$ cat src/rtl/movavg_decim.sv
// Averaging, decimating output stage behind the 4-tap moving-sum filter, with a show-ahead FIFO.
// Define MOVAVG_DECIM_ROUND_EN for round-half-up averaging; the default build truncates.
module movavg_decim #(
  parameter int WL    = 64,
  parameter int DECIM = 4,
  parameter int DEPTH = 4
) (
  input  logic                     clk,
  input  logic                     reset,
  input  logic                     din_valid,
  input  logic [WL-1:0]            din,
  input  logic                     dout_ready,
  output logic                     dout_valid,
  output logic [WL-1:0]            dout,
  output logic [$clog2(DEPTH):0]   count,
  output logic                     overflow
);

  localparam int AW = $clog2(DEPTH);
  localparam int PW = (DECIM > 1) ? $clog2(DECIM) : 1;
  localparam logic [PW-1:0] PHASE_LAST = PW'(DECIM - 1);
  localparam logic [AW:0]   FULL_CNT   = (AW + 1)'(DEPTH);

  logic [PW-1:0] phase;
  logic [AW-1:0] rd_ptr;
  logic [AW-1:0] wr_ptr;
  logic [WL-1:0] mem [DEPTH];
  logic [WL-1:0] avg;
  logic          keep;
  logic          full;
  logic          pop;
  logic          push_ok;

`ifdef MOVAVG_DECIM_ROUND_EN
  logic [WL:0] sum_ext;
  assign sum_ext = {1'b0, din} + (WL + 1)'(2);
  assign avg     = WL'(sum_ext >> 2);
`else
  assign avg = din >> 2;
`endif

  assign keep    = din_valid && (phase == PHASE_LAST);
  assign full    = (count == FULL_CNT);
  assign pop     = dout_valid && dout_ready;
  // A full FIFO still accepts a keep sample when the head leaves in the same cycle.
  assign push_ok = keep && (!full || pop);

  always_ff @(posedge clk) begin
    if (reset) begin
      phase    <= '0;
      rd_ptr   <= '0;
      wr_ptr   <= '0;
      count    <= '0;
      overflow <= 1'b0;
    end else begin
      if (din_valid) begin
        if (phase == PHASE_LAST) phase <= '0;
        else                     phase <= phase + 1'b1;
      end
      if (push_ok) wr_ptr <= wr_ptr + 1'b1;
      if (pop)     rd_ptr <= rd_ptr + 1'b1;
      case ({push_ok, pop})
        2'b10:   count <= count + 1'b1;
        2'b01:   count <= count - 1'b1;
        default: count <= count;
      endcase
      if (keep && full && !pop) overflow <= 1'b1;
    end
  end

  always_ff @(posedge clk) begin
    if (push_ok && !reset) mem[wr_ptr] <= avg;
  end

  assign dout_valid = (count != '0);
  assign dout       = dout_valid ? mem[rd_ptr] : '0;

endmodule

$ cat config.mk
export PLATFORM = asap7
export DESIGN_NAME = movavg_decim
export DESIGN_NICKNAME = d
export VERILOG_FILES = /design/src/rtl/movavg_decim.sv
export SDC_FILE = /design/constraint.sdc
export NUM_CORES = 1
export LEC_CHECK = 0
export ABC_CLOCK_PERIOD_IN_PS = 250
export BUFFER_PORTS_ARGS = -buffer_cell BUFx2_ASAP7_75t_R
export CORE_UTILIZATION = 54
export CORNER = TC
export DETAILED_ROUTE_END_ITERATION = 10
export PLACE_DENSITY_LB_ADDON = 0.25
export RECOVER_POWER = 50
export SLEW_MARGIN = 20
export SYNTH_ARGS = -nofsm -noshare
export SYNTH_HDL_FRONTEND = slang
export SYNTH_SLANG_ARGS = --single-unit
$ cat constraint.sdc
# times in ps, capacitances in fF
create_clock -name clk -period 250 [get_ports clk]
set_clock_uncertainty 20 [all_clocks]
set_input_delay 50 -clock clk [delete_from_list [all_inputs] [get_ports clk]]
set_output_delay 50 -clock clk [all_outputs]
set_load 5 [all_outputs]
$ cat asap7_excerpts/config.mk
# From asap7/config.mk (excerpt)
# A value set with ?= is a default, which the design's own settings replace.
export DONT_USE_CELLS          = *x1p*_ASAP7* *xp*_ASAP7*
export DONT_USE_CELLS          += SDF* ICG*
export MIN_ROUTING_LAYER       ?= M2
export MIN_CLK_ROUTING_LAYER   ?= M4
export MAX_ROUTING_LAYER       ?= M7
$ cat asap7_excerpts/tech.lef
# From asap7/lef/asap7_tech_1x_201209.lef (excerpt)
LAYER M2
  TYPE ROUTING ;
  DIRECTION HORIZONTAL ;
  WIDTH 0.018 ;
  PITCH 0.045 0.036 ;
END M2
LAYER M3
  TYPE ROUTING ;
  DIRECTION VERTICAL ;
  PITCH 0.036 ;
  WIDTH 0.018 ;
END M3
LAYER M4
  TYPE ROUTING ;
  DIRECTION HORIZONTAL ;
  PITCH 0.048 ;
  WIDTH 0.024 ;
END M4
LAYER M5
  TYPE ROUTING ;
  DIRECTION VERTICAL ;
  PITCH 0.048 ;
  WIDTH 0.024 ;
END M5
LAYER M6
  TYPE ROUTING ;
  DIRECTION HORIZONTAL ;
  PITCH 0.064 ;
  WIDTH 0.032 ;
END M6
LAYER M7
  TYPE ROUTING ;
  DIRECTION VERTICAL ;
  PITCH 0.064 ;
  WIDTH 0.032 ;
  TYPE ROUTING ;
  DIRECTION VERTICAL ;
END M7
# From asap7/lef/asap7sc7p5t_28_R_1x_220121a.lef (excerpt)
SITE asap7sc7p5t
  CLASS CORE ;
  SIZE 0.054 BY 0.270 ;
END asap7sc7p5t
$ cat asap7_excerpts/setRC.tcl
# From asap7/setRC.tcl (excerpt)
# kohm/um and fF/um, for estimates until the routed wires are extracted.
set_layer_rc -layer M2 -resistance 4.62311E-02 -capacitance 1.84542E-01
set_layer_rc -layer M3 -resistance 3.63251E-02 -capacitance 1.53955E-01
set_layer_rc -layer M4 -resistance 2.03083E-02 -capacitance 1.89434E-01
set_layer_rc -layer M5 -resistance 1.93005E-02 -capacitance 1.71593E-01
set_layer_rc -layer M6 -resistance 1.18619E-02 -capacitance 1.76146E-01
set_layer_rc -layer M7 -resistance 1.25311E-02 -capacitance 1.47030E-01
set_wire_rc -signal -resistance 3.23151E-02 -capacitance 1.73323E-01
set_wire_rc -clock -resistance 5.13971E-02 -capacitance 1.44549E-01
$ cat asap7_excerpts/cells.lib
/* An excerpt, not the whole library; the values are those that the flow read. It holds, for a
   selection of cell families, the type with the most instances after synthesis (run 1). It also
   covers part of the worst setup path after layout (run 1). Delay tables are given for some arcs of
   that path. The other tables are samples, cut to their first index points. Units and nominal
   conditions, the same in each file, are given once. Other cells, attributes and tables are
   omitted. */
/* asap7/lib/NLDM/asap7sc7p5t_AO_RVT_TT_nldm_211120.lib.gz */
library (asap7sc7p5t_AO_RVT_TT_nldm_211120) {
  delay_model : table_lookup;
  capacitive_load_unit (1,ff);
  leakage_power_unit : "1pW";
  time_unit : "1ps";
  voltage_unit : "1V";
  nom_temperature : 25;
  nom_voltage : 0.7;
  operating_conditions (PVT_0P7V_25C) {
    process : 1;
    temperature : 25;
    voltage : 0.7;
  }
  cell (AO21x1_ASAP7_75t_R) {
    area : 0.08748;
    leakage_power () {
      value : 121.333;
    }
    pin (Y) {
      direction : output;
      function : "(A1 * A2) + (B)";
    }
    pin (A1) {
      direction : input;
      capacitance : 0.556025;
      rise_capacitance : 0.556025;
      fall_capacitance : 0.547479;
    }
    pin (A2) {
      direction : input;
      capacitance : 0.57002;
      rise_capacitance : 0.57002;
      fall_capacitance : 0.56961;
    }
    pin (B) {
      direction : input;
      capacitance : 0.570737;
      rise_capacitance : 0.56451;
      fall_capacitance : 0.570737;
    }
  }
}
/* asap7/lib/NLDM/asap7sc7p5t_INVBUF_RVT_TT_nldm_220122.lib.gz */
library (asap7sc7p5t_INVBUF_RVT_TT_nldm_211120) {
  lu_table_template (delay_template_7x7_x1) {
    variable_1 : input_net_transition;
    variable_2 : total_output_net_capacitance;
  }
  cell (BUFx6f_ASAP7_75t_R) {
    area : 0.1458;
    pin (Y) {
      direction : output;
      function : "A";
      timing () {
        related_pin : "A";
        timing_sense : positive_unate;
        timing_type : combinational;
        cell_rise (delay_template_7x7_x1) {
          index_1 ("5, 10, 20, 40, 80, 160, 320");
          index_2 ("2.88, 5.76, 11.52, 23.04, 46.08, 92.16, 184.32");
          values ( \
            "14.6889, 17.1104, 21.3629, 29.3102, 44.8283, 75.684, 137.297", \
            "16.4199, 18.8364, 23.095, 31.0416, 46.5694, 77.4367, 139.047", \
            "19.7255, 22.1322, 26.3731, 34.3126, 49.7557, 80.5637, 142.182", \
            "24.7103, 27.1907, 31.4782, 39.4574, 54.9336, 85.8037, 147.427", \
            "31.5073, 34.1041, 38.4662, 46.4557, 61.9693, 92.7839, 154.335", \
            "40.4254, 43.3018, 47.886, 55.9021, 71.342, 102.21, 164.215", \
            "51.7087, 55.0676, 60.1395, 68.4044, 83.7605, 114.497, 176.085" \
          );
        }
      }
    }
    pin (A) {
      direction : input;
      capacitance : 1.20287;
      rise_capacitance : 1.20169;
      fall_capacitance : 1.20287;
    }
  }
  cell (INVx1_ASAP7_75t_R) {
    area : 0.04374;
    leakage_power () {
      value : 51.1588;
    }
    pin (Y) {
      direction : output;
      function : "!A";
    }
    pin (A) {
      direction : input;
      capacitance : 0.619928;
      rise_capacitance : 0.619928;
      fall_capacitance : 0.619647;
    }
  }
}
/* asap7/lib/NLDM/asap7sc7p5t_SEQ_RVT_TT_nldm_220123.lib */
library (asap7sc7p5t_SEQ_RVT_TT_nldm_220123) {
  lu_table_template (delay_template_7x7) {
    variable_1 : input_net_transition;
    variable_2 : total_output_net_capacitance;
  }
  power_lut_template (passive_power_template_7x1) {
    variable_1 : input_transition_time;
  }
  cell (DFFHQNx1_ASAP7_75t_R) {
    area : 0.2916;
    leakage_power () {
      value : 229.737;
    }
    pin (QN) {
      direction : output;
      function : "IQN";
    }
    pin (CLK) {
      direction : input;
      capacitance : 0.474736;
      rise_capacitance : 0.474467;
      fall_capacitance : 0.474736;
      internal_power () {
        when : "(!D * !QN)";
        fall_power (passive_power_template_7x1) {
          index_1 ("5, 10");
          values ( \
            "0.573837, 0.570405" \
          );
        }
      }
    }
    pin (D) {
      direction : input;
      capacitance : 0.558822;
      rise_capacitance : 0.558822;
      fall_capacitance : 0.555706;
    }
    ff (IQN,IQNN) {
      clocked_on : "CLK";
      next_state : "!D";
    }
  }
  cell (DFFHQNx3_ASAP7_75t_R) {
    area : 0.32076;
    pin (QN) {
      direction : output;
      function : "IQN";
      timing () {
        related_pin : "CLK";
        timing_sense : non_unate;
        timing_type : rising_edge;
        cell_rise (delay_template_7x7) {
          index_1 ("5, 10, 20, 40, 80, 160, 320");
          index_2 ("1.44, 2.88, 5.76, 11.52, 23.04, 46.08, 92.16");
          values ( \
            "59.8873, 64.6211, 72.0608, 83.813, 102.508, 135.137, 196.865", \
            "61.6532, 66.4006, 73.8326, 85.5842, 104.279, 136.909, 198.635", \
            "64.8877, 69.6204, 77.0679, 88.8184, 107.512, 140.142, 201.869", \
            "70.3341, 75.0656, 82.5068, 94.2572, 112.953, 145.583, 207.311", \
            "77.8996, 82.6505, 90.0992, 101.849, 120.545, 153.174, 214.9", \
            "88.1028, 92.8398, 100.285, 112.042, 130.728, 163.322, 225.102", \
            "101.529, 106.282, 113.71, 125.479, 144.177, 176.794, 238.524" \
          );
        }
      }
    }
    pin (CLK) {
      direction : input;
      capacitance : 0.475262;
      rise_capacitance : 0.475262;
      fall_capacitance : 0.474992;
    }
    pin (D) {
      direction : input;
      capacitance : 0.55868;
      rise_capacitance : 0.55868;
      fall_capacitance : 0.555974;
    }
    ff (IQN,IQNN) {
      clocked_on : "CLK";
      next_state : "!D";
    }
  }
}
/* asap7/lib/NLDM/asap7sc7p5t_SIMPLE_RVT_TT_nldm_211120.lib.gz */
library (asap7sc7p5t_SIMPLE_RVT_TT_nldm_211120) {
  lu_table_template (delay_template_7x7_x1) {
    variable_1 : input_net_transition;
    variable_2 : total_output_net_capacitance;
  }
  cell (NAND2x1_ASAP7_75t_R) {
    area : 0.08748;
    leakage_power () {
      value : 91.2355;
    }
    pin (Y) {
      direction : output;
      function : "(!A) + (!B)";
      timing () {
        related_pin : "B";
        timing_sense : negative_unate;
        timing_type : combinational;
        cell_fall (delay_template_7x7_x1) {
          index_1 ("5, 10, 20, 40, 80, 160, 320");
          index_2 ("0.72, 1.44, 2.88, 5.76, 11.52, 23.04, 46.08");
          values ( \
            "6.5223, 8.65977, 12.8212, 21.0656, 37.5115, 70.413, 136.198", \
            "8.14373, 10.2745, 14.4145, 22.6994, 39.1016, 72.107, 137.834", \
            "10.2158, 13.1088, 17.7457, 25.9856, 42.3784, 75.3163, 141.036", \
            "12.9037, 16.8992, 23.1671, 32.7547, 49.335, 82.1571, 147.899", \
            "15.9811, 21.3879, 30.0204, 43.0511, 62.8081, 95.4389, 161.352", \
            "19.2702, 26.6206, 38.4652, 56.308, 82.4591, 122.475, 188.335", \
            "21.6028, 31.7518, 47.6553, 72.2157, 108.6, 161.703, 241.635" \
          );
        }
      }
    }
    pin (A) {
      direction : input;
      capacitance : 0.990183;
      rise_capacitance : 0.990183;
      fall_capacitance : 0.953971;
    }
    pin (B) {
      direction : input;
      capacitance : 0.990331;
      rise_capacitance : 0.988843;
      fall_capacitance : 0.990331;
    }
  }
  cell (NOR2x1_ASAP7_75t_R) {
    area : 0.08748;
    leakage_power () {
      value : 82.0628;
    }
    pin (Y) {
      direction : output;
      function : "(!A * !B)";
    }
    pin (A) {
      direction : input;
      capacitance : 1.00136;
      rise_capacitance : 0.963743;
      fall_capacitance : 1.00136;
    }
    pin (B) {
      direction : input;
      capacitance : 1.01718;
      rise_capacitance : 1.01718;
      fall_capacitance : 1.01471;
    }
  }
}
* After elaboration in Yosys (flattened, before gate mapping) *
Memories as Yosys holds them, arrays and structs flattened. A register that Yosys moved wholly into a read port is not among the register bits.
Index checks and enable logic that the tools add are counted.

cells by class
  eq/ne operators = 4
  add/sub/neg operators = 5
  muxes and demuxes = 7
  reduce and logical (&&, ||, !) cells = 12

operators with widths
  cell                                                                count
  64-bit 2-to-1 mux                                                   1
  2-bit by 1-bit adder with 2-bit output, second input constant       3
  1-bit logical AND                                                   6
  2-bit 2-to-1 mux                                                    3
  3-bit case mux with 2 select lines                                  1
  2-bit == test, second input constant                                2
  3-bit by 1-bit adder with 3-bit output, second input constant       1
  3-bit == test, second input constant                                1
  1-bit logical NOT                                                   3
  3-bit nonzero test                                                  1
  3-bit by 1-bit subtractor with 3-bit output, second input constant  1
  2-bit by 1-bit == test with 1-bit output, second input constant     1
  1-bit 2-to-1 mux                                                    2
  2-bit nonzero test                                                  1
  1-bit logical OR                                                    1

word-level totals
  logic and storage cells = 34
  memories kept = 1
  bits in writable memories = 248
  flip-flop bits (word level) = 10
  output and inout bits = 69

memories
  memory  depth  width  read ports  clocked after Yosys merged registers in  wr ports  RTL line  source
  mem     4      62     1           1                                        1         27        logic [WL-1:0] mem [DEPTH];

* Longest topological paths before layout *
Gate-level depths: netlist (run 1).

  depth after elaboration = 7
  mapped depth = 8
  depth with buffers taken out = 5

* Worst setup path before layout (run 1) *
OpenSTA, ideal clock, no wires.

  kind = reg2reg
  from = register count[1]
  to = memory mem[1][33] (netlist name)
  data arrival time = 258.4 ps
  setup slack = -48.2 ps
  clock period less this slack = 298.2 ps
  setup time = 19.8 ps
  cell stages (with the launch flop) = 8
  path buffers = 2
  cells stage by stage = DFFHQNx1 INVx2 OR4x1 AND4x1 BUFx3 BUFx2 NOR2x1 AO21x1

between the ends
  cells in the longest elaborated chain, start to end = 7
  elaborated cells on any way between the ends = 9

ends and longest elaborated chain
  element                                                        RTL line  source
  from (decl)                                                    15        output logic [$clog2(DEPTH):0] count,
  from (signal assigned)                                         63        2'b10: count <= count + 1'b1;
  from (signal assigned)                                         64        2'b01: count <= count - 1'b1;
  from (signal assigned)                                         65        default: count <= count;
  3-bit == test / 3-bit nonzero test (equally long branches)     43, 75
  1-bit logical NOT / 1-bit logical AND (equally long branches)  46, 44
  1-bit logical OR *                                             46        assign push_ok = keep && (!full || pop);
  1-bit logical AND *                                            46
  1-bit logical AND *                                            72        if (push_ok && !reset) mem[wr_ptr] <= avg;
  1-bit 2-to-1 mux *                                             72
  1-bit 2-to-1 mux (implied by the code) *                       72
  to (decl)                                                      27

Mark *: on every way between the ends. The rest lies on a longest branch, timed or not.

* The excerpt's cells in the synthesized netlist (run 1) *
cells by type
  library cell      count  area (um^2)
  DFFHQNx1          260    75.816
  AO21x1            252    22.045
  NOR2x1            249    21.783
  INVx1             133    5.817
  NAND2x1           128    11.197
  BUFx6f            5      0.729
  other types (21)  326    33.549
  all cells         1353   170.936

* Slew, load and delay along the final worst setup path (run 1) *
With extracted wires. A load is pins plus wire; the timer also models wire resistance, so a delay can differ from the table's value at that load.

launch
  kind = reg2out
  launch clock arrival = 100.1 ps

arcs
  library cell  arc        edge in and out  wire delay to the input (ps)  input transition (ps)  output load (fF)  cell delay (ps)
  DFFHQNx3      CLK to QN  rise to rise     0.0                           15.2                   2.44              66.6
  BUFx6f        A to Y     rise to rise     0.1                           26.5                   14.64             28.3
  BUFx6f        A to Y     rise to rise     4.0                           30.7                   15.74             30.9
  NAND2x1       B to Y     rise to fall     2.5                           30.4                   0.63              11.1
  OA211x2       C to Y     fall to fall     0.1                           12.4                   0.62              37.2
  OA21x2        A2 to Y    fall to fall     0.0                           12.6                   0.95              24.7
  BUFx2         A to Y     fall to fall     0.1                           9.6                    5.17              27.0

at the end point
  data arrival time = 333.3 ps
  required time = 180.0 ps
  setup slack = -153.3 ps

==> metrics, run 1 <==
status=finished with violations; failing checks=setup timing; hold path depth=5; Slew HR=77.63%; largest area contributor in the netlist=DFFHQNx1; fmax=approximately 2500 MHz; largest family of logic cells by synthesized area=compound AO/OA/AOI/OAI gates; dpl ws=-46.47 ps; ANT nets after route=0; first-pass GRT wire length=5329 um; largest net degree at the start of global routing=43; Worst Setup Start Kind=flip-flop; crit path max fanout=18; DR vias=13000; simple-gate area share of the yosys netlist=approximately a fifth; number of global-route vias before repair=~12000; endpoints failing setup=between 300 and 400; placed cells=~1600; final hold slack=about 3.7 ps; core region area=approximately 310 um^2; share of the synthesized area in the top cell type=44.35%; P_leak=around 250 nW; Gate Count Post-Synth=1353; area of the multi-input gates=82.92 um^2; Max IR drop VDD=0.004133 V; I/O pin cnt=137; Register Area=around 76 um^2; routed wl M4=~390 um; R2R Path Start=count[1]; crit-path cells=BUFx6f -> BUFx6f -> NAND2x1 -> OA211x2 -> OA21x2 -> BUFx2; xor/xnor share of the synthesized area=0.3753%; die area=roughly 400 um^2; post-synthesis compound-gate area fraction=roughly 25%; routed wl M3=~1800 um; Fin. Hold Viols=0; commonest non-fill, non-tap cell in the layout=BUFx2; CTS tree=built; nature of the critical path endpoint=output port; adder-cell share of the synthesized area=0%; GPL Wtd Cong=approximately 0.53; Ys Warns=1; mean post-synth cell area=roughly 0.13 um^2; number of diodes=0; Initial Utilization=a little over half; Tmin final=between 400 and 500 ps; Mapped Area=170.9 um^2; total power=slightly below 3 mW; cts bufs inserted=30; Layout Cells excl Fill=~1900; fin crit share=161.3%; Avg WL per Cell=1.966 um; Worst R2R Setup Slack=-78 ps; fillers=1517; max_cap viols=0; Area contributors post-synth=DFFHQNx1 (44%), AO21x1 (13%), NOR2x1 (13%); Worst Hold Endpoint=mem[2][7]; Crit path largest cell delay=about 67 ps; clk buf depth=3; Pwr Density=13150 nW/um^2; worst skew pair latency=103 ps; most frequent CP cell=BUFx6f; GRT Resource Usage Total=about 10%; Vias/cell=between 6 and 7; Worst-path clk slew=16 ps; ys flop type=DFFHQNx1; Crit Path Class=reg2out; Final nets=1814; Area growth syn-to-layout=29.32%; Worst Tran Pin Value=approximately 70 ps; post-synth cell types=27; depth of the worst register-to-register path=9; Worst EP required=about 180 ps; fraction of registers with async set/reset=0%; DR iter-0 viols=about 290; H-tree Lvls=1; worst r2r dst=mem[0][14]; fraction of layout instances using a drive strength above 1=a little over two fifths; critical path's top delay family=buffers and inverters; WP data arrival=around 330 ps; CTS sink cnt=between 200 and 300; Die X=between 15 and 20 um; HP Start=din[9]; Die Ht=just under 20 um; first drt pass iteration count=4; # rows=65; fin. max-slew vios=0; most frequent cells in the layout=BUFx2 (344), DFFHQNx1 (256), AO21x1 (252); Buf/Inv on CP=3; final worst-path setup slack=-153.3 ps; CTS root buf=BUFx4; register bit total from synthesis=260; Critical-path top delay cell=DFFHQNx3; port bufs=132; WL final=3719 um; WL M2=1437 um; grt total ovfl=0; worst min-delay path class=in2reg; DP Wirelength=approximately 2000 um; Post-route DRC=0; register area share after synthesis=44.35%; RSZ-0062 raised after global routing=true
worst reg2reg max path, stage by stage, from the launching register on:
cell and delay, ps:
DFFHQNx2 67, BUFx6f 24, INVx4 7, OR4x2 53, BUFx6f 24, BUFx6f 17, AND5x2 29, BUFx6f 27
BUFx16f 28, AO21x1 21
power by group:
| group | total (mW) | switching (mW) | internal, mW |
|---|---|---|---|
| Combinational | 0.507 | 0.177 | 0.330 |
| Sequential | 1.49 | 0.0874 | 1.40 |
| Clock | 0.909 | 0.419 | 0.490 |
| Total | 2.91 | 0.683 | 2.22 |
timing repair:
item	CTS	global route
setup buffers	6	20
cloned	0	24
resized for setup	31	94
endpoints found under the setup margin	321	325
hold endpoints to repair	259	28
pin swaps	2	15
hold buffers	189	14
sequential cells by signal, summed over array words and instances (netlist names), named ones only:
register and cells:
mem 248, count 3, phase 2, rd_ptr 2
wr_ptr 2, overflow 1
logic make-up after synthesis:
group,count (synthesis)
AND/OR/NAND/NOR,405
buffers and inverters,241
XOR/XNOR,4
flip-flops,260
other,1
AO/OA/AOI/OAI,442
through the flow:
step	cell area [um^2]	setup TNS (ps)	util [%]
floorplan	176.4	-10320	-
global placement	186.4	-11187	59.98
detailed placement	186.4	-11714	59.98
CTS	208.8	-21589	67.18
global route	221.0	-28329	71.11
finish	221.0	-26317	71.11
worst max-delay path by stage:
| stage | from | to | cells past startpoint | slack (ps) |
|---|---|---|---|---|
| after floorplan | count[1] | mem[1][11] | 7 | -39 |
| after global placement | flip-flop | dout[58] | 6 | -45 |
| after detailed placement | flip-flop | dout[46] | 6 | -46 |
| after CTS | flip-flop | dout[44] | 6 | -155 |
| after global routing | flip-flop | dout[32] | 4 | -166 |
| final | flip-flop | dout[32] | 6 | -153 |
synth_stat cells (3+ instances only):
cell type and count:
AND4x1 6, OA21x2 62, OA211x2 125, AND3x1 6, OR3x1 3, XNOR2x2 3, BUFx3 33, AO21x1 252
INVx1 133, BUFx2 56, BUFx6f 5, DFFHQNx1 260, NAND2x1 128, BUFx4f 12, AND2x2 7, NOR2x1 249
metal layers:
layer  vias to the layer above  GRT usage [%]  share of wire (%)
M1                        5223              -                  -
M2                        6907          23.83                 39
M3                         749          20.83                 49
M4                         120          2.250                 10
M5                           0          1.951                2.3
M6                           0              0                  0
M7                           -              0                  0
area by class of cell:
cell class | instances | share of cell area [%]
tie | 2 | 0.03958
timing repair buffer | 464 | 20.61
clock buffer | 48 | 3.054
inverter | 135 | 2.744
multi-input combinational | 853 | 37.51
sequential | 260 | 34.33
tap | 130 | 1.715
No activity file was read; power rests on OpenSTA's default activity.
==> inputs of run 2 (changes only) <==
Settings changed: PLACE_DENSITY set to 0.76, PLACE_DENSITY_LB_ADDON 0.25 to unset.
==> run 2 against run 1 <==
  * The run still ends with setup timing unresolved
  * Critical path depth unchanged
  * First-iteration DRC count rose by 24%
  * Sequential cell count unchanged
  * Cell area increased by 3.5%
  * Sequential share of layout area decreased by 1.2 points
  * Cell count rose by 0.90%
  * Routed wire length grew 3.8%
  * Utilization is 2.5 points higher
==> metrics, run 2 (synthesis results as in run 1) <==
Worst Tran Pin Value=82.24 ps; Die X=between 15 and 20 um; Die Ht=19.79 um; DP Wirelength=roughly 2100 um; crit-path cells=BUFx12f -> BUFx6f -> NAND2x1 -> OA211x2 -> OA21x2 -> BUFx2; H-tree Lvls=1; dpl ws=-53.85 ps; number of global-route vias before repair=between 10000 and 15000; Worst EP required=~180 ps; failing checks=setup timing; Final Cell Area=about 230 um^2; CP Capture Point=dout[46]; Area growth syn-to-layout=33.80%; R2R Path Start=count[1]; Critical-path top delay cell=DFFHQNx3; number of flip-flops in the largest register=around 250; Crit path largest cell delay=70 ps; worst skew pair latency=between 100 and 150 ps; WL final=3861 um; Final Util=between 70% and 80%; Max IR drop VDD=between 0.004 and 0.005 V; Top reg by flops=mem; DR vias=13240; Crit Path Class=reg2out; Worst-path clk slew=~16 ps; max_cap viols=0; Final nets=1827; depth of the worst register-to-register path=9; Worst R2R Setup Slack=-76 ps; largest net degree at the start of global routing=between 40 and 50; fmax=approximately 2500 MHz; fin crit share=162.4%; WP data arrival=336 ps; Layout Cells excl Fill=1909; endpoints failing setup=around 320; worst r2r dst=mem[0][61]; first drt pass iteration count=4; GPL Wtd Cong=between 0.5 and 0.6; GRT Resource Usage Total=10.22%; biggest regs=mem x248, count x3; crit path max fanout=15; Vias/cell=between 6 and 7; final hold slack=between 5 and 6 ps; nature of the critical path endpoint=output port; M3 capacity usage during global routing=21.24%; Fin. Hold Viols=0; placed cells=about 1600; M2 usage=around a quarter; Pwr Density=12950 nW/um^2; worst min-delay path class=in2reg; Post-route DRC=0; I/O pin cnt=between 100 and 150; Worst Setup Start Kind=flip-flop; port bufs=roughly 130; Initial Utilization=between 50% and 60%; die area=between 300 and 400 um^2; clk buf depth=3; status=finished with violations; Slew HR=74.30%; CTS sink cnt=between 200 and 300; busiest layer in global routing=M2; first-pass GRT wire length=~5400 um; commonest non-fill, non-tap cell in the layout=BUFx2; fraction of layout instances using a drive strength above 1=a little under half; ANT nets after route=0; cts bufs inserted=31; placed inst area=between 150 and 200 um^2; Tmin final=just over 400 ps; M4 Usage GRT=about 2.4%; Buf/Inv on CP=3; Avg WL per Cell=a little over 2 um; critical path's top delay family=buffers and inverters; number of diodes=0; # rows=65; grt total ovfl=0; RSZ-0062 raised after global routing=true; core region area=310.8 um^2; fin. max-slew vios=0; CTS root buf=BUFx4; DR iter-0 viols=approximately 360; Worst path depth=6; CTS tree=built; most frequent cells in the layout=BUFx2 (324), DFFHQNx1 (258), AO21x1 (252); final worst-path setup slack=-156.1 ps; P_leak=between 200 and 300 nW
run 2: cell types whose count changed in the layout (fill, tap and decap cells not counted), sizes merged:
cell,previous run,this run
AND5,4,3
BUF,512,529
INV,135,136
run 2: how the worst min path moves through the flow:
stage / start / to / slack (ps) / depth (start not counted)
global placement: rd_ptr[0] / flip-flop / 43 / 2
detailed placement: rd_ptr[0] / flip-flop / 45 / 2
CTS: din[27] / mem[0][25] / 0.2 / 5
finish: din[9] / mem[3][7] / 5 / 5
global route: din[19] / mem[2][17] / 0.001 / 5
floorplan: din[3] / mem[3][1] / 37 / 1
run 2: cell type report:
type                            count  area (um^2)
Clock buffer                       52        6.955
Clock inverter                      1      0.07290
Fill cell                        1333        82.13
Inverter                          135        6.051
Multi-Input combinational cell    852        86.78
Sequential cell                   260        75.86
Tap cell                          130        3.791
Tie cell                            2      0.08748
Timing Repair Buffer              477        49.12
run 2: routing by layer:
layer	vias up	routed length, um
M1	5250	-
M2	7082	1432
M3	788	1904
M4	122	419
M5	0	105
M6	0	0
M7	-	0
run 2: repair_timing:
item,4_1_cts,5_1_grt
endpoints found under the hold margin,259,30
cloned,0,33
hold buffers,191,13
setup endpoints to repair,319,322
setup buffers,6,16
resized for setup,97,175
pin swaps,1,4
run 2: through the flow:
step                setup TNS [ps]  total power [mW]
floorplan                   -10320             1.887
global placement            -11365             1.957
detailed placement          -11534             1.962
CTS                         -20377             2.908
global route                -26539             3.034
finish                      -23920             2.961
run 2: tightest hold or removal path: cells and delay by family:
kind | cells | cell delay (ps)
buffers and inverters | 4 | 69
AOI/OAI and AO/OA | 1 | 21
run 2: where the power goes:
group | switching, mW | internal, mW | leakage [nW] | total [mW]
combinational | 0.181 | 0.352 | 202 | 0.534
clock | 0.420 | 0.500 | 8.93 | 0.920
sequential | 0.102 | 1.40 | 56.1 | 1.51
total | 0.704 | 2.26 | 267 | 2.96
==> inputs of run 3 (changes only) <==
Settings changed: CORE_UTILIZATION 54 to 35, PLACE_DENSITY 0.76 to unset.
==> run 3 against run 2 <==
  * The run still ends with setup timing unresolved
  * Hold slack got worse by 0.79 ps
  * Global-route usage fell by 3.0 points
  * Setup slack improved by 14 ps
==> metrics, run 3 (synthesis results as in run 1) <==
status=finished with violations; failing checks=setup timing; clock network fraction of design power=31.9%; Post-route DRC=0; hold path depth=4; worst skew pair latency=between 80 and 90 ps; Top reg by flops=mem; M3 capacity usage during global routing=around 14%; Max IR drop VDD=0.01093 V; die area=just under 600 um^2; M4 Usage GRT=1.778%; Vias/cell=6.812; largest net degree at the start of global routing=40; Die X=24.10 um; RSZ-0062 raised after global routing=true; critical path's top delay family=buffers and inverters; GPL Wtd Cong=around 0.51; GRT Resource Usage Total=approximately 7.2%; Area growth syn-to-layout=28.60%; Register Area=75.87 um^2; clk buf depth=3; number of flip-flops in the largest register=between 200 and 250; Int Pwr=around 2.2 mW; max_cap viols=0; core region area=between 400 and 500 um^2; DR iter-0 viols=around 250; R2R Path Start=count[0]; total power=slightly below 3 mW; Final Util=between 40 and 50%; Pwr Density=13270 nW/um^2; CTS root buf=BUFx8; Crit path largest cell delay=approximately 67 ps; Final nets=~1700; Slew HR=between 70% and 80%; area of the multi-input gates=about 85 um^2; P_leak=around 250 nW; crit path max fanout=23; fraction of layout instances using a drive strength above 1=42.55%; biggest regs=mem x248, count x3; crit-path cells=BUFx6f -> BUFx12f -> NAND2x1 -> OA211x2 -> OA21x2 -> BUFx2; Worst-path clk slew=about 16 ps; fmax=2554 MHz; number of diodes=0; Buf/Inv on CP=3; CTS tree=built; fin. max-slew vios=0; ANT nets after route=0; Crit Path Class=reg2out; H-tree Lvls=1; M2 usage=approximately 18%; I/O pin cnt=137; worst r2r dst=mem[2][57]; fin crit share=156.6%; most frequent cells in the layout=BUFx2 (261), DFFHQNx1 (257), AO21x1 (252); grt total ovfl=0; endpoints failing setup=321; Worst Hold Endpoint=mem[2][16]; WP data arrival=between 300 and 400 ps; Comb power frac=between 10% and 20%; HP Start=din[18]; WL final=~3900 um; worst min-delay path class=in2reg; Worst Tran Pin Value=between 60 and 70 ps; Worst R2R Setup Slack=-75 ps; port bufs=roughly 130; Tmin final=391.6 ps; commonest non-fill, non-tap cell in the layout=BUFx2; CTS sink cnt=between 200 and 300; Seq pwr share=~51%; fillers=2386; Critical-path top delay cell=DFFHQNx3; depth of the worst register-to-register path=9; number of global-route vias before repair=11230; Fin. Hold Viols=0; busiest layer in global routing=M2; Avg WL per Cell=between 2 and 2.5 um; Die Ht=about 24 um; Net Switching=0.6992 mW; Initial Utilization=35.48%; nature of the critical path endpoint=output port; DP Wirelength=2347 um; final hold slack=4.352 ps; cts bufs inserted=17; final worst-path setup slack=-141.6 ps; Worst Setup Start Kind=flip-flop; Worst EP required=between 150 and 200 ps; switching part of the total power=a little under a quarter; first-pass GRT wire length=roughly 5600 um; first drt pass iteration count=4; DR vias=~12000; # rows=around 80
==> run 3: cell types whose count changed in the layout (fill, tap and decap cells not counted), sizes merged <==
cell and change:
BUF -110, INV +2
==> run 3: layout make-up <==
type | count | share of cell area (%)
clock inverter | 3 | 0.1194
clock buffer | 22 | 2.646
timing repair buffer | 397 | 19.13
inverter | 135 | 2.746
tap | 162 | 2.149
tie | 2 | 0.03980
sequential | 260 | 34.52
multi-input combinational | 852 | 38.65
==> run 3: per-layer routing <==
metal | routed length [um] | part of all wire, % | vias to the layer above
M1 | - | - | 5047
M2 | 1709 | 43 | 6832
M3 | 1879 | 48 | 510
M4 | 252 | 6.4 | 96
M5 | 107 | 2.7 | 2
M6 | 0 | 0 | 0
M7 | 0 | 0 | -
==> run 3: through the flow <==
stage | instances | setup TNS [ps] | cell area, um^2 | setup slack [ps]
final | 1833 | -23665 | 219.8 | -141.6
after global placement | 1632 | -11623 | 188.1 | -50.94
after CTS | 1789 | -20231 | 205.6 | -141.9
after detailed placement | 1632 | -12590 | 188.1 | -51.66
after global routing | 1833 | -26167 | 219.8 | -151.9
after floorplan | 1354 | -10320 | 176.4 | -38.90
==> run 3: power groups by stage <==
stage                     clock network, mW  registers (mW)  logic (mW)
after floorplan                           0            1.52       0.369
after global placement                    0            1.53       0.436
after detailed placement                  0            1.52       0.439
after CTS                             0.944            1.49       0.480
after global routing                  0.976            1.50       0.518
final                                 0.930            1.50       0.492
==> run 3: worst max-delay path by stage <==
stage	slack (ps)	endpoint	cells after the start
6_report	-142	dout[58]	6
4_1_cts	-142	dout[61]	5
3_5_place_dp	-52	dout[59]	6
2_1_floorplan	-39	mem[1][11]	7
3_3_place_gp	-51	dout[61]	5
5_1_grt	-152	dout[11]	6
==> run 3: worst reg2reg max path: stages, from the launching register on <==
cell      delay, ps
DFFHQNx2         66
BUFx6f           24
INVx4             6
OR4x2            47
BUFx3            24
BUFx6f           17
AND5x2           39
BUFx6f           37
NOR2x2           16
AO21x1           16
==> run 3: what timing repair did <==
action                                  CTS  global route
pin swaps                                 1             9
endpoints found under the setup margin  321           324
hold buffers                            126             2
gates cloned                              2            25
setup buffers                             4            18
gates resized for setup                  36           172
endpoints found under the hold margin   249             2
